## src/rtl/instruction_prefetch_queue.sv

```systemverilog
// instruction_prefetch_queue: fetch front end ahead of IF/ID.
// Fetches 16-bit words over a req/ack handshake into a small circular FIFO
// tagged with PC+2; a redirect flushes the queue and drops any in-flight fetch.
// Optional: define IPQ_STATS_EN to add the discard_count statistics output.
module instruction_prefetch_queue #(
  parameter int          DEPTH    = 4,
  parameter logic [15:0] RESET_PC = 16'h0000
) (
  input  logic                       clk,
  input  logic                       rst,
  input  logic                       redirect,
  input  logic [15:0]                redirect_pc,
  input  logic                       stall,
  output logic                       imem_req,
  output logic [15:0]                imem_addr,
  input  logic                       imem_ack,
  input  logic [15:0]                imem_rdata,
  output logic                       inst_valid,
  output logic [15:0]                inst,
  output logic [15:0]                inst_pc_plus2,
  output logic [$clog2(DEPTH+1)-1:0] queue_count
`ifdef IPQ_STATS_EN
  ,
  output logic [15:0]                discard_count
`endif
);

  localparam int AW = $clog2(DEPTH);
  localparam int CW = $clog2(DEPTH+1);
  localparam logic [CW-1:0] DEPTH_C = CW'(DEPTH);

  typedef enum logic [1:0] {IDLE, FETCH, DISCARD} state_t;

  typedef struct packed {
    logic [15:0] word;
    logic [15:0] pc2;
  } entry_t;

  entry_t          mem [DEPTH];
  logic [AW-1:0]   rd_ptr, wr_ptr;
  logic [CW-1:0]   count, count_next;
  logic [15:0]     fetch_pc, fetch_pc_n;
  logic [15:0]     req_addr, req_addr_n;
  state_t          state, state_n;
  logic            push, pop, drop;

  // FIFO handshake terms; redirect wins over both push and pop
  assign pop  = inst_valid & ~stall & ~redirect;
  assign push = (state == FETCH) & imem_ack & ~redirect;

  // occupancy after this edge, used by the FSM to decide whether to request
  always_comb begin
    count_next = count;
    if (redirect)
      count_next = '0;
    else
      count_next = count + CW'(push) - CW'(pop);
  end

  // queue head and memory interface outputs
  assign inst_valid    = (count != '0);
  assign inst          = inst_valid ? mem[rd_ptr].word : 16'h0000;
  assign inst_pc_plus2 = inst_valid ? mem[rd_ptr].pc2  : 16'h0000;
  assign queue_count   = count;
  assign imem_req      = (state != IDLE);
  assign imem_addr     = req_addr;

  // FIFO storage; entries need no reset since count gates visibility
  always_ff @(posedge clk) begin
    if (push)
      mem[wr_ptr] <= '{word: imem_rdata, pc2: req_addr + 16'd2};
  end

  // FIFO pointers and occupancy; a flush collapses rd_ptr onto wr_ptr
  always_ff @(posedge clk) begin
    if (rst) begin
      rd_ptr <= '0;
      wr_ptr <= '0;
      count  <= '0;
    end else begin
      if (redirect) begin
        rd_ptr <= wr_ptr;
      end else begin
        if (pop)  rd_ptr <= rd_ptr + AW'(1);
        if (push) wr_ptr <= wr_ptr + AW'(1);
      end
      count <= count_next;
    end
  end

  // fetch FSM state and address registers
  always_ff @(posedge clk) begin
    if (rst) begin
      state    <= IDLE;
      fetch_pc <= RESET_PC;
      req_addr <= RESET_PC;
    end else begin
      state    <= state_n;
      fetch_pc <= fetch_pc_n;
      req_addr <= req_addr_n;
    end
  end

  // fetch FSM next-state: keep one request in flight while there is room
  always_comb begin
    state_n    = state;
    fetch_pc_n = fetch_pc;
    req_addr_n = req_addr;
    drop       = 1'b0;
    case (state)
      IDLE: begin
        if (redirect) begin
          fetch_pc_n = redirect_pc;
        end else if (count_next < DEPTH_C) begin
          req_addr_n = fetch_pc;
          state_n    = FETCH;
        end
      end
      FETCH: begin
        if (redirect) begin
          fetch_pc_n = redirect_pc;
          if (imem_ack) begin
            drop    = 1'b1;
            state_n = IDLE;
          end else begin
            // memory still owes us a word at req_addr; swallow it first
            state_n = DISCARD;
          end
        end else if (imem_ack) begin
          fetch_pc_n = fetch_pc + 16'd2;
          if (count_next < DEPTH_C)
            req_addr_n = fetch_pc + 16'd2;
          else
            state_n = IDLE;
        end
      end
      DISCARD: begin
        if (redirect)
          fetch_pc_n = redirect_pc;
        if (imem_ack) begin
          drop    = 1'b1;
          state_n = IDLE;
        end
      end
      default: state_n = IDLE;
    endcase
  end

`ifdef IPQ_STATS_EN
  logic [16:0] discard_sum;

  always_comb begin
    discard_sum = {1'b0, discard_count}
                + (redirect ? 17'(count) : 17'd0)
                + 17'(drop);
  end

  // saturating count of flushed entries plus dropped fetch words
  always_ff @(posedge clk) begin
    if (rst)
      discard_count <= 16'h0000;
    else if (discard_sum[16])
      discard_count <= 16'hFFFF;
    else
      discard_count <= discard_sum[15:0];
  end
`else
  logic unused_drop;
  assign unused_drop = drop;
`endif

endmodule

```

## config.mk

```make
export PLATFORM = asap7
export DESIGN_NAME = instruction_prefetch_queue
export DESIGN_NICKNAME = d
export VERILOG_FILES = /design/src/rtl/instruction_prefetch_queue.sv
export SDC_FILE = /design/constraint.sdc
export NUM_CORES = 1
export LEC_CHECK = 0
export ABC_AREA = 1
export BUFFER_PORTS_ARGS = -buffer_cell BUFx3_ASAP7_75t_R
export CAP_MARGIN = 20
export CORE_UTILIZATION = 64
export CORNER = BC
export DETAILED_ROUTE_END_ITERATION = 10
export PLACE_DENSITY = 0.9
export SLEW_MARGIN = 0
export SYNTH_ARGS = -nofsm -noshare
export SYNTH_HDL_FRONTEND = slang
export SYNTH_SLANG_ARGS = --single-unit
```

## constraint.sdc

```tcl
# times in ps, capacitances in fF
create_clock -name clk -period 920 [get_ports clk]
set_input_delay 46 -clock clk [delete_from_list [all_inputs] [get_ports clk]]
set_output_delay 46 -clock clk [all_outputs]
set_load 5 [all_outputs]
```

======== Word-level counts from Yosys, hierarchy flattened ========
Memory sizes are Yosys's and may differ from the RTL's. A register that Yosys moved wholly into a read port is not among the register bits.
Index checks and enable logic that the tools add are counted.
word-level totals
  flip-flop bits (word level) ............. 41
  bits in latches ......................... 0
  bits in writable memories ............... 128
  bits in read-only memories .............. 0
  input bits .............................. 37
  word-level logic and storage cells ...... 69
  memories kept ........................... 1
cells by class
  $add $sub $neg .......................... 6
  $mul .................................... 0
  div/mod/pow operators ................... 0
  magnitude comparators ................... 1
  equality and inequality tests ........... 11
  shift operators ......................... 0
  multiplexer cells ....................... 27
  bitwise logic cells ..................... 6
  reduce and logical (&&, ||, !) cells .... 11
memory list
  name  depth  bits a word  read ports  clocked after memory_dff  write ports  RTL line  source
  mem   4      32           1           1                         1            39        entry_t mem [DEPTH];
operators with widths
  cell                                                              number
  16-bit 2-to-1 mux                                                 10
  16-bit one-hot mux with 2 select lines                            2
  16-bit by 2-bit adder with 16-bit output (second input constant)  2
  2-bit 2-to-1 mux                                                  11
  2-bit != test (second input constant)                             5
  2-bit nonzero test                                                4
  3-bit != test (second input constant)                             2
  2-bit one-hot mux with 3 select lines                             1
  6-bit AND reduction                                               1
  5-bit AND reduction                                               1
  2-bit by 1-bit adder with 2-bit output (second input constant)    2
  1-bit bitwise AND                                                 4
  2-bit by 1-bit != test with 1-bit output (second input constant)  2
  3-bit by 1-bit adder with 3-bit output                            1
  3-bit less-than comparator (second input constant)                1
  3-bit 2-to-1 mux                                                  1
  3-bit AND reduction                                               1
  3-bit nonzero test                                                1
  3-bit by 1-bit subtractor with 3-bit output                       1
  2-bit by 1-bit == test with 1-bit output (second input constant)  1
  2-bit == test (second input constant)                             1
  2-bit logical NOT                                                 1
  1-bit 2-to-1 mux                                                  2
  1-bit NOT                                                         2
  other kinds (2)                                                   2

======== Longest topological paths before layout ========
Gate-level depths: netlist (run 1).
  depth in word-level cells ............... 11
  gate-level depth with buffers ........... 14
  gate-level depth less buffers ........... 13

======== Least setup slack after synthesis (run 1) ========
No wires, ideal clock.
  path kind ............................... register to register
  from .................................... register count[1] (netlist: queue_count[1])
  to ...................................... register req_addr[11] (netlist: imem_addr[11])
  arrival time ............................ 292.8 ps
  data required time ...................... 904.6 ps
  setup slack ............................. 611.8 ps
  cell stages (with the launch flop) ...... 15
  cell sequence ........................... DFFHQNx1 > AND3x1 > BUFx2 > OR3x1 > XOR2x2 > NOR2x1 > FAx1 > XNOR2x1 > NAND2x1 > NOR2x1 > INVx1 > BUFx6f > BUFx4f > AO21x1 > AOI21x1
between the ends
  word-level cells in the longest chain between the ends .. 8
  elaborated cells on any way between the ends .. 10
ends and longest elaborated chain
  item                                                                                            RTL line  source
  start: declaration                                                                              41        logic [CW-1:0] count, count_next;
  start signal: assignment                                                                        87        count <= count_next;
  parallel branches: the longest is 3 deep, another holds 3-bit by 1-bit adder with 3-bit output  -
  3-bit by 1-bit subtractor with 3-bit output (*)                                                 57        count_next = count + CW'(push) - CW'(pop);
  3-bit 2-to-1 mux (*)                                                                            54        if (redirect)
  3-bit less-than comparator (*)                                                                  114, 131
  2-bit != test (no source line) or 2-bit by 1-bit != test with 1-bit output (tied branches)      -
  6-bit AND reduction (no source line) (*)                                                        -
  end signal: assignment                                                                          100       req_addr <= req_addr_n;
  end: declaration                                                                                43        logic [15:0] req_addr, req_addr_n;
Every way passes the cells marked *.
A chain may end at the register's enable or synchronous reset.

==> results of run 1 <==
state kept, by name (all words and copies together), names as in the netlist, named ones only:
register and cells:
rd_ptr 2, imem_addr 16, wr_ptr 2, fetch_pc 16
state 2, queue_count 3, mem 128
power breakdown:
| part | leakage, nW | switching, mW | internal, mW |
|---|---|---|---|
| Combinational | 52.1 | 0.0687 | 0.0830 |
| Clock | 4.60 | 0.102 | 0.141 |
| Sequential | 24.1 | 0.0254 | 0.333 |
| Total | 80.8 | 0.196 | 0.557 |
cells by family after synthesis:
group / share of synthesized area, %
adders and majority gates: 0.169
and+or+nand+nor: 17.8
AOI/OAI and AO/OA: 30.3
buffers and inverters: 7.22
xor gates and xnor gates: 3.21
DFF: 41.3
final cells by class:
class | count | area, µm² | share of cell area (%)
clock buffer | 26 | 4.72 | 3.57
sequential | 171 | 49.9 | 37.7
clock inverter | 4 | 0.321 | 0.243
multi-input combinational | 639 | 62.2 | 47.1
inverter | 62 | 2.84 | 2.15
tap | 100 | 2.92 | 2.21
timing repair buffer | 109 | 9.29 | 7.03
cells in the mapped netlist, types with 11 or more instances:
master,count,area (µm²)
NAND2x1,25,2.19
AND3x1,20,1.75
DFFHQNx1,171,49.9
XOR2x2,22,3.53
BUFx2,42,3.06
OA211x2,11,1.28
AO21x1,294,25.7
NOR2x1,138,12.1
INVx1,56,2.45
AND2x2,19,1.66
AOI21x1,51,5.95
OA21x2,24,2.45
stage by stage:
step	power [mW]	area [µm²]	hold slack (ps)	worst slack [ps]	util, %
3_3_place_gp	0.514	126	36.2	513	68.3
2_1_floorplan	0.495	121	35.1	612	-
3_5_place_dp	0.516	126	36.6	507	68.3
4_1_cts	0.754	132	0.731	484	71.7
6_report	0.754	132	3.47	482	71.7
5_1_grt	0.771	132	0.197	467	71.7
worst paths after layout:
| check | from | slack (ps) | cells past startpoint | endpoint |
|---|---|---|---|---|
| max | register | 482 | 5 | inst_pc_plus2[12] |
| min | redirect_pc[0] | 3 | 2 | fetch_pc[0]$_SDFFE_PP0P_ |
| max reg2reg | queue_count[1]$_SDFF_PP0_ | 512 | 13 | imem_addr[5]$_SDFFE_PP0P_ |
| min reg2reg | imem_addr[0]$_SDFFE_PP0P_ | 36 | 1 | imem_addr[0]$_SDFFE_PP0P_ |
critical path: cells and delay by family (launching register included):
| kind | cells | cell delay [ps] |
|---|---|---|
| flip-flops | 1 | 109 |
| AO/OA/AOI/OAI | 3 | 64 |
| buffers and inverters | 2 | 145 |
per-layer routing:
layer | part of all wire, % | wire length (µm) | up-vias | GRT usage (%)
M7 | 0 | 0 | - | 0
M6 | 0 | 0 | 0 | 0
M5 | 2.0 | 41 | 0 | 2.19
M4 | 11 | 236 | 51 | 3.70
M3 | 50 | 1050 | 450 | 22.1
M2 | 37 | 770 | 4292 | 23.2
M1 | - | - | 3256 | -
==> results.py, run 1 <==
metrics = {
    "status": {
        "status": "completed",
    },
    "route": {
        "first_pass_iters": 2,
        "drtAntennaViolNets": 0,
        "first_iter_violations": 209,
        "drt-wirelength-per-cell_um": 1.89,
        "routed_wirelength_um": 2100,
        "post_drt_via_cell_ratio": 7.24,
        "num_vias": 8049,
        "drcViolationCount": 0,
    },
    "logic_synthesis": {
        "synthArstFlopShare_pct": 0,
        "synthFlopType": "DFFHQNx1",
        "yosys_warnings": 1,
        "synth.ff_latch_count": 171,
        "ys_types": 37,
        "synth_nets": 976,
        "netlist_area_um2": 121,
        "syn-mean-instance-area_um2": 0.129,
        "ys_seq_area_share_pct": 41.3,
        "synth_cells": 938,
    },
    "cts": {
        "cts_tree": "done",
        "clock_latency_ps": 63,
        "clk_pin_slew_ps": 13,
        "postCtsHoldBufs": 17,
        "clockRootBuffer": "BUFx4",
        "clock_sinks": 171,
        "htree_num_levels": 4,
        "cts_made_buffers": 17,
        "postCtsSetupBuffers": 0,
        "clockBufferDepth": 2,
        "cts-resized-gates": 0,
    },
    "power": {
        "leakage_nw": 80.8,
        "ir_drop_mv": 1.77,
        "powerDensity_nw_per_um2": 5700,
    },
    "critical_path": {
        "crit_path_max_incr_delay_ps": 124,
        "cp-start-kind": "register",
        "endpoint_kind": "primary output",
        "crit_path_cell_trace": "INVx1 > AO21x1 > AO21x1 > AOI21x1 > BUFx3",
        "worst-setup-path-type": "register to primary output",
        "worst_ep_arrival_time_ps": 392,
        "crit_fanout": 33,
        "cp_common_cell": "AO21x1",
        "cp_data_required_time_ps": 874,
        "cp_slowest_cell": "INVx1",
    },
    "timing": {
        "setup_viol": 0,
        "finClkSkew_ps": 3.44,
        "slew-limit-headroom_pct": 23.7,
        "finalCriticalPeriod_ps": 438,
        "fmax_mhz": 2280,
        "finalHoldViolations": 0,
        "period_share_pct": 47.7,
        "maxSlewViolCount": 0,
        "rsz0062_at_grt": "no",
        "tightest_slew_ps": 244,
        "fin_setup_tns_ps": 0,
    },
    "layout": {
        "mostFrequentLayoutCell": "AO21x1",
        "drive_gt1_share_pct": 23.9,
        "fin_cells": 1111,
        "final_cell_mix": "294 x AO21x1, 171 x DFFHQNx1, 138 x NOR2x1, 92 x BUFx3, 56 x INVx1",
        "fillers": 930,
        "area.growth.synth_to_final_pct": 9.47,
        "antennaDiodeCount": 0,
        "final_nets": 1038,
    },
    "worst_hold_path": {
        "hold_path_class": "input pin to register",
    },
    "die": {
        "die-area_um2": 248,
        "initial_utilization_pct": 65.5,
        "dieHeight_um": 15.7,
        "die_w_um": 15.7,
        "core-area_um2": 184,
        "io_pins": 90,
        "rows": 50,
    },
    "placement": {
        "post-dp-hpwl_um": 1360,
        "place_inst": 1064,
        "gp_congestion": 0.530,
        "port-buffer-count": 89,
    },
    "grt": {
        "grt_overflow": 0,
        "grt_max_degree": 66,
        "grt_pass1_vias": 7594,
        "grt_first_pass_wirelength_um": 3470,
        "grt_use_total_pct": 10.5,
    },
    "run": {
        "maxCapViolations": 0,
    },
}
Power figures use the tool's default switching activity.
==> inputs of run 2 (changes only) <==
--- a/config.mk
+++ b/config.mk
@@ -8,10 +8,10 @@
 export ABC_AREA = 1
 export BUFFER_PORTS_ARGS = -buffer_cell BUFx3_ASAP7_75t_R
 export CAP_MARGIN = 20
-export CORE_UTILIZATION = 64
+export CORE_UTILIZATION = 60
 export CORNER = BC
 export DETAILED_ROUTE_END_ITERATION = 10
-export PLACE_DENSITY = 0.9
+export PLACE_DENSITY = 0.85
 export SLEW_MARGIN = 0
 export SYNTH_ARGS = -nofsm -noshare
 export SYNTH_HDL_FRONTEND = slang
==> constraint.sdc (replaced) <==
# times in ps, capacitances in fF
create_clock -name clk -period 435 [get_ports clk]
set_input_delay 21.75 -clock clk [delete_from_list [all_inputs] [get_ports clk]]
set_output_delay 21.75 -clock clk [all_outputs]
set_load 5 [all_outputs]
==> run 2 against run 1 <==
Sequential power rose by 110%; flip-flop and latch count stayed put; global-route usage down 0.060 points; critical path depth rose by 8; setup slack got worse by 420 ps; cell area is 4.8% higher; critical path type is now register to register; die area grew 5.8%; clock power is 130% higher.
==> results.py, run 2 (synthesis results as in run 1) <==
metrics = {
    "layout": {
        "drive_gt1_share_pct": 29.4,
        "largest_register_ffs": 128,
        "final_cell_mix": "294 x AO21x1, 171 x DFFHQNx1, 138 x NOR2x1, 97 x BUFx3, 87 x BUFx2",
        "regArea_um2": 49.9,
        "final_nets": 1115,
        "multiInputGateArea_um2": 62.2,
        "antennaDiodeCount": 0,
        "area.growth.synth_to_final_pct": 14.7,
        "stdcell_area_um2": 139,
        "mostFrequentLayoutCell": "AO21x1",
        "fin_cells": 1194,
        "final_util_pct": 69.7,
        "regMostFlops": "mem",
        "fillers": 944,
    },
    "worst_hold_path": {
        "hold_path_class": "input pin to register",
    },
    "die": {
        "die_w_um": 16.2,
        "die-area_um2": 262,
        "io_pins": 90,
        "dieHeight_um": 16.2,
        "initial_utilization_pct": 60.8,
        "rows": 52,
        "core-area_um2": 199,
    },
    "cts": {
        "cts_tree": "done",
        "postCtsHoldBufs": 87,
        "clock_sinks": 171,
        "cts_made_buffers": 17,
        "cts-resized-gates": 0,
        "clockBufferDepth": 2,
        "clk_pin_slew_ps": 13,
        "clock_latency_ps": 62,
        "htree_num_levels": 4,
        "clockRootBuffer": "BUFx4",
        "postCtsSetupBuffers": 0,
    },
    "critical_path": {
        "crit_path_cell_trace": "INVx3 > NOR2x1 > AND3x2 > XOR2x2 > NOR2x1 > FAx1 > XNOR2x1 > NAND2x1 > NOR2x1 > INVx1 > AO21x1 > AO21x1 > AND3x1",
        "worst-setup-path-type": "register to register",
        "crit_path_max_incr_delay_ps": 60,
        "cp_top_family": "simple AND/OR/NAND/NOR gates",
        "cp_common_cell": "NOR2x1",
        "crit_fanout": 20,
        "cp-start-kind": "register",
        "endpoint_kind": "register",
        "cp_slowest_cell": "INVx1",
        "crit_buf_inv": 2,
        "cp_data_required_time_ps": 494,
        "worst_ep_arrival_time_ps": 433,
    },
    "grt": {
        "grt_overflow": 0,
        "busiest_layer": "M2",
        "grt_first_pass_wirelength_um": 3670,
        "grt_use_m3_pct": 21.5,
        "grt_max_degree": 65,
        "grt_pass1_vias": 7876,
        "grtUsagem2_pct": 24.4,
        "grt_use_total_pct": 10.5,
        "use_m4_pct": 2.69,
    },
    "power": {
        "leakage_nw": 85.8,
        "ir_drop_mv": 3.73,
        "finalPower_mw": 1.64,
        "powerDensity_nw_per_um2": 11900,
    },
    "timing": {
        "finalHoldViolations": 0,
        "fin_setup_tns_ps": 0,
        "finClkSkew_ps": 3.84,
        "finalCriticalPeriod_ps": 374,
        "setup_viol": 0,
        "maxSlewViolCount": 0,
        "rsz0062_at_grt": "no",
        "worst_slack_ps": 60.8,
        "fmax_mhz": 2670,
        "tightest_slew_ps": 184,
        "slew-limit-headroom_pct": 42.6,
        "whs_ps": 2.74,
        "period_share_pct": 86.0,
    },
    "status": {
        "status": "completed",
    },
    "route": {
        "drcViolationCount": 0,
        "num_vias": 8328,
        "post_drt_via_cell_ratio": 6.97,
        "drtAntennaViolNets": 0,
        "routed_wirelength_um": 2220,
        "drt-wirelength-per-cell_um": 1.86,
        "first_iter_violations": 140,
        "first_pass_iters": 4,
    },
    "run": {
        "maxCapViolations": 0,
    },
    "placement": {
        "gp_congestion": 0.532,
        "post-dp-hpwl_um": 1400,
        "place_inst": 1075,
        "place_ws_ps": 62.4,
        "port-buffer-count": 89,
        "place_area_um2": 127,
    },
}
[run 2: cell types whose count changed in the layout (fill, tap and decap cells not counted)]
cell	delta
BUFx6f	+2
INVx3	+3
BUFx4f	-4
BUFx12	+2
BUFx3	+5
INVx5	+3
INVx6	+1
BUFx2	+67
[run 2: worst paths after layout]
| path | from | end | slack [ps] | depth (start not counted) |
|---|---|---|---|---|
| min | rst | imem_addr[11]$_SDFFE_PP0P_ | 3 | 5 |
| max | state[1]$_SDFFE_PP0P_ | imem_addr[7]$_SDFFE_PP0P_ | 61 | 13 |
| max reg2reg | state[1]$_SDFFE_PP0P_ | imem_addr[7]$_SDFFE_PP0P_ | 61 | 13 |
| min reg2reg | imem_addr[0]$_SDFFE_PP0P_ | imem_addr[0]$_SDFFE_PP0P_ | 38 | 1 |
[run 2: worst reg2reg max path, delay by kind of cell, from the launching register on]
kind / cells / stage delay, ps
and+or+nand+nor: 6 / 113
DFF: 1 / 51
xor gates and xnor gates: 2 / 59
adders and majority gates: 1 / 24
buffers and inverters: 2 / 76
AOI/OAI and AO/OA: 2 / 48
[run 2: metal layers]
| layer | vias up | wire (µm) |
|---|---|---|
| M2 | 4418 | 840 |
| M6 | 0 | 0 |
| M3 | 445 | 1100 |
| M4 | 56 | 233 |
| M1 | 3409 | - |
| M7 | - | 0 |
| M5 | 0 | 43 |
[run 2: where the power goes]
part	internal, mW	switching [mW]
registers	0.704	0.0517
clock network	0.309	0.239
logic	0.188	0.151
total	1.20	0.442
[run 2: layout make-up]
class | count | share of cell area (%)
clock buffers | 21 | 3.25
repair buffers | 186 | 10.9
inverters | 62 | 2.05
multi-input cells | 639 | 44.9
clock inverters | 11 | 0.695
well taps | 104 | 2.19
flip-flops and latches | 171 | 36.0
==> inputs of run 3 (changes only) <==
--- a/config.mk
+++ b/config.mk
@@ -11,6 +11,7 @@
 export CORE_UTILIZATION = 60
 export CORNER = BC
 export DETAILED_ROUTE_END_ITERATION = 10
+export HOLD_SLACK_MARGIN = 15.0
 export PLACE_DENSITY = 0.85
 export SLEW_MARGIN = 0
 export SYNTH_ARGS = -nofsm -noshare
==> run 3 against run 2 <==
Worst hold slack gained 14 ps; global-route usage grew 0.29 points; sequential power is essentially flat; clock power is essentially flat; via count grew 3.6%; critical path type unchanged; critical endpoint is now imem_addr[8]$_SDFFE_PP0P_; largest cell class unchanged.
==> results.py, run 3 (synthesis results as in run 1) <==
metrics = {
    "die": {
        "die_w_um": 16.2,
        "rows": 52,
        "initial_utilization_pct": 60.8,
        "dieHeight_um": 16.2,
        "core-area_um2": 199,
        "die-area_um2": 262,
        "io_pins": 90,
    },
    "layout": {
        "area.growth.synth_to_final_pct": 17.3,
        "antennaDiodeCount": 0,
        "final_cell_mix": "294 x AO21x1, 171 x DFFHQNx1, 138 x NOR2x1, 129 x BUFx2, 97 x BUFx3",
        "mostFrequentLayoutCell": "AO21x1",
        "largest_register_ffs": 128,
        "regMostFlops": "mem",
        "regArea_um2": 49.9,
        "drive_gt1_share_pct": 32.1,
        "final_nets": 1157,
        "multiInputGateArea_um2": 62.2,
        "fillers": 919,
        "stdcell_area_um2": 142,
    },
    "cts": {
        "clock_latency_ps": 62,
        "cts_tree": "done",
        "clockBufferDepth": 2,
        "cts_made_buffers": 17,
        "clockRootBuffer": "BUFx4",
        "clock_sinks": 171,
        "cts-resized-gates": 0,
        "htree_num_levels": 4,
        "clk_pin_slew_ps": 13,
    },
    "placement": {
        "port-buffer-count": 89,
        "gp_congestion": 0.532,
        "post-dp-hpwl_um": 1400,
        "place_area_um2": 127,
    },
    "route": {
        "drtAntennaViolNets": 0,
        "num_vias": 8626,
        "first_iter_violations": 182,
        "post_drt_via_cell_ratio": 6.98,
        "drt-wirelength-per-cell_um": 1.85,
        "drcViolationCount": 0,
        "first_pass_iters": 4,
        "routed_wirelength_um": 2280,
    },
    "power": {
        "powerDensity_nw_per_um2": 11700,
        "finalPower_mw": 1.65,
        "ir_drop_mv": 3.72,
        "leakage_nw": 87.7,
    },
    "critical_path": {
        "crit_path_max_incr_delay_ps": 59,
        "endpoint_kind": "register",
        "worst-setup-path-type": "register to register",
        "cp_slowest_cell": "INVx1",
        "cp-start-kind": "register",
        "worst_ep_arrival_time_ps": 432,
        "crit_fanout": 20,
        "cp_common_cell": "NOR2x1",
        "cp_data_required_time_ps": 493,
        "crit_path_cell_trace": "INVx3 > NOR2x1 > AND3x2 > XOR2x2 > NOR2x1 > FAx1 > XNOR2x1 > NAND2x1 > NOR2x1 > INVx1 > AO21x1 > AO21x1 > AND3x1",
    },
    "grt": {
        "grt_first_pass_wirelength_um": 3780,
        "grt_overflow": 0,
        "grt_pass1_vias": 8100,
        "grt_max_degree": 65,
        "grt_use_total_pct": 10.8,
    },
    "timing": {
        "finClkSkew_ps": 3.85,
        "tightest_slew_ps": 182,
        "rsz0062_at_grt": "no",
        "maxSlewViolCount": 0,
        "fmax_mhz": 2680,
        "fin_setup_tns_ps": 0,
        "setup_viol": 0,
        "finalHoldViolations": 0,
        "period_share_pct": 85.9,
        "slew-limit-headroom_pct": 43.0,
        "finalCriticalPeriod_ps": 374,
    },
    "worst_hold_path": {
        "hold_path_class": "input pin to register",
    },
    "status": {
        "status": "completed",
    },
    "run": {
        "maxCapViolations": 0,
    },
}
## run 3: routing by layer
| metal | routed length [µm] | vias up | GRT usage (%) |
|---|---|---|---|
| M7 | 0 | - | 0 |
| M6 | 0 | 0 | 0 |
| M5 | 42 | 0 | 2.37 |
| M4 | 227 | 54 | 2.75 |
| M3 | 1160 | 471 | 22.6 |
| M2 | 854 | 4607 | 24.6 |
| M1 | - | 3494 | - |
## run 3: timing repair
action	4_1_cts	5_1_grt
hold endpoints to repair	96	1
hold buffers	128	1
setup buffers	0	0
## run 3: worst paths after layout
path	cells after the start	slack, ps	startpoint	endpoint
hold / removal	5	17	redirect_pc[4]	fetch_pc[4]$_SDFFE_PP0P_
setup reg to reg	13	61	state[1]$_SDFFE_PP0P_	imem_addr[8]$_SDFFE_PP0P_
hold reg to reg	1	38	imem_addr[0]$_SDFFE_PP0P_	imem_addr[0]$_SDFFE_PP0P_
setup / recovery	13	61	state[1]$_SDFFE_PP0P_	imem_addr[8]$_SDFFE_PP0P_
## run 3: per-stage QoR
step,setup slack [ps],hold slack (ps),std cells,utilization (%)
after floorplan,127,25.3,938,-
after global placement,71.2,38.8,1075,63.8
after detailed placement,62.4,39.0,1075,63.8
after CTS,63.1,15.2,1235,71.2
after global routing,47.1,15.4,1236,71.3
final,61.2,17.2,1236,71.3
## run 3: cell type report
cell class | count | share of cell area [%]
flip-flops and latches | 171 | 35.2
multi-input cells | 639 | 43.9
clock buffers | 21 | 3.18
inverters | 62 | 2.01
repair buffers | 228 | 12.8
clock inverters | 11 | 0.680
well taps | 104 | 2.14
## run 3: critical path, delay by kind of cell (launching register included)
kind / cells / cell delay [ps]
simple gates: 6 / 111
buf+inv: 2 / 74
xor+xnor: 2 / 58
flops: 1 / 51
compound gates: 2 / 44
fa+ha+maj: 1 / 24
## run 3: where the power goes
group / total [mW] / switching [mW] / internal, mW / leakage, nW
Combinational: 0.349 / 0.154 / 0.195 / 58.6
Sequential: 0.756 / 0.0521 / 0.704 / 24.1
Clock: 0.547 / 0.238 / 0.309 / 5.07
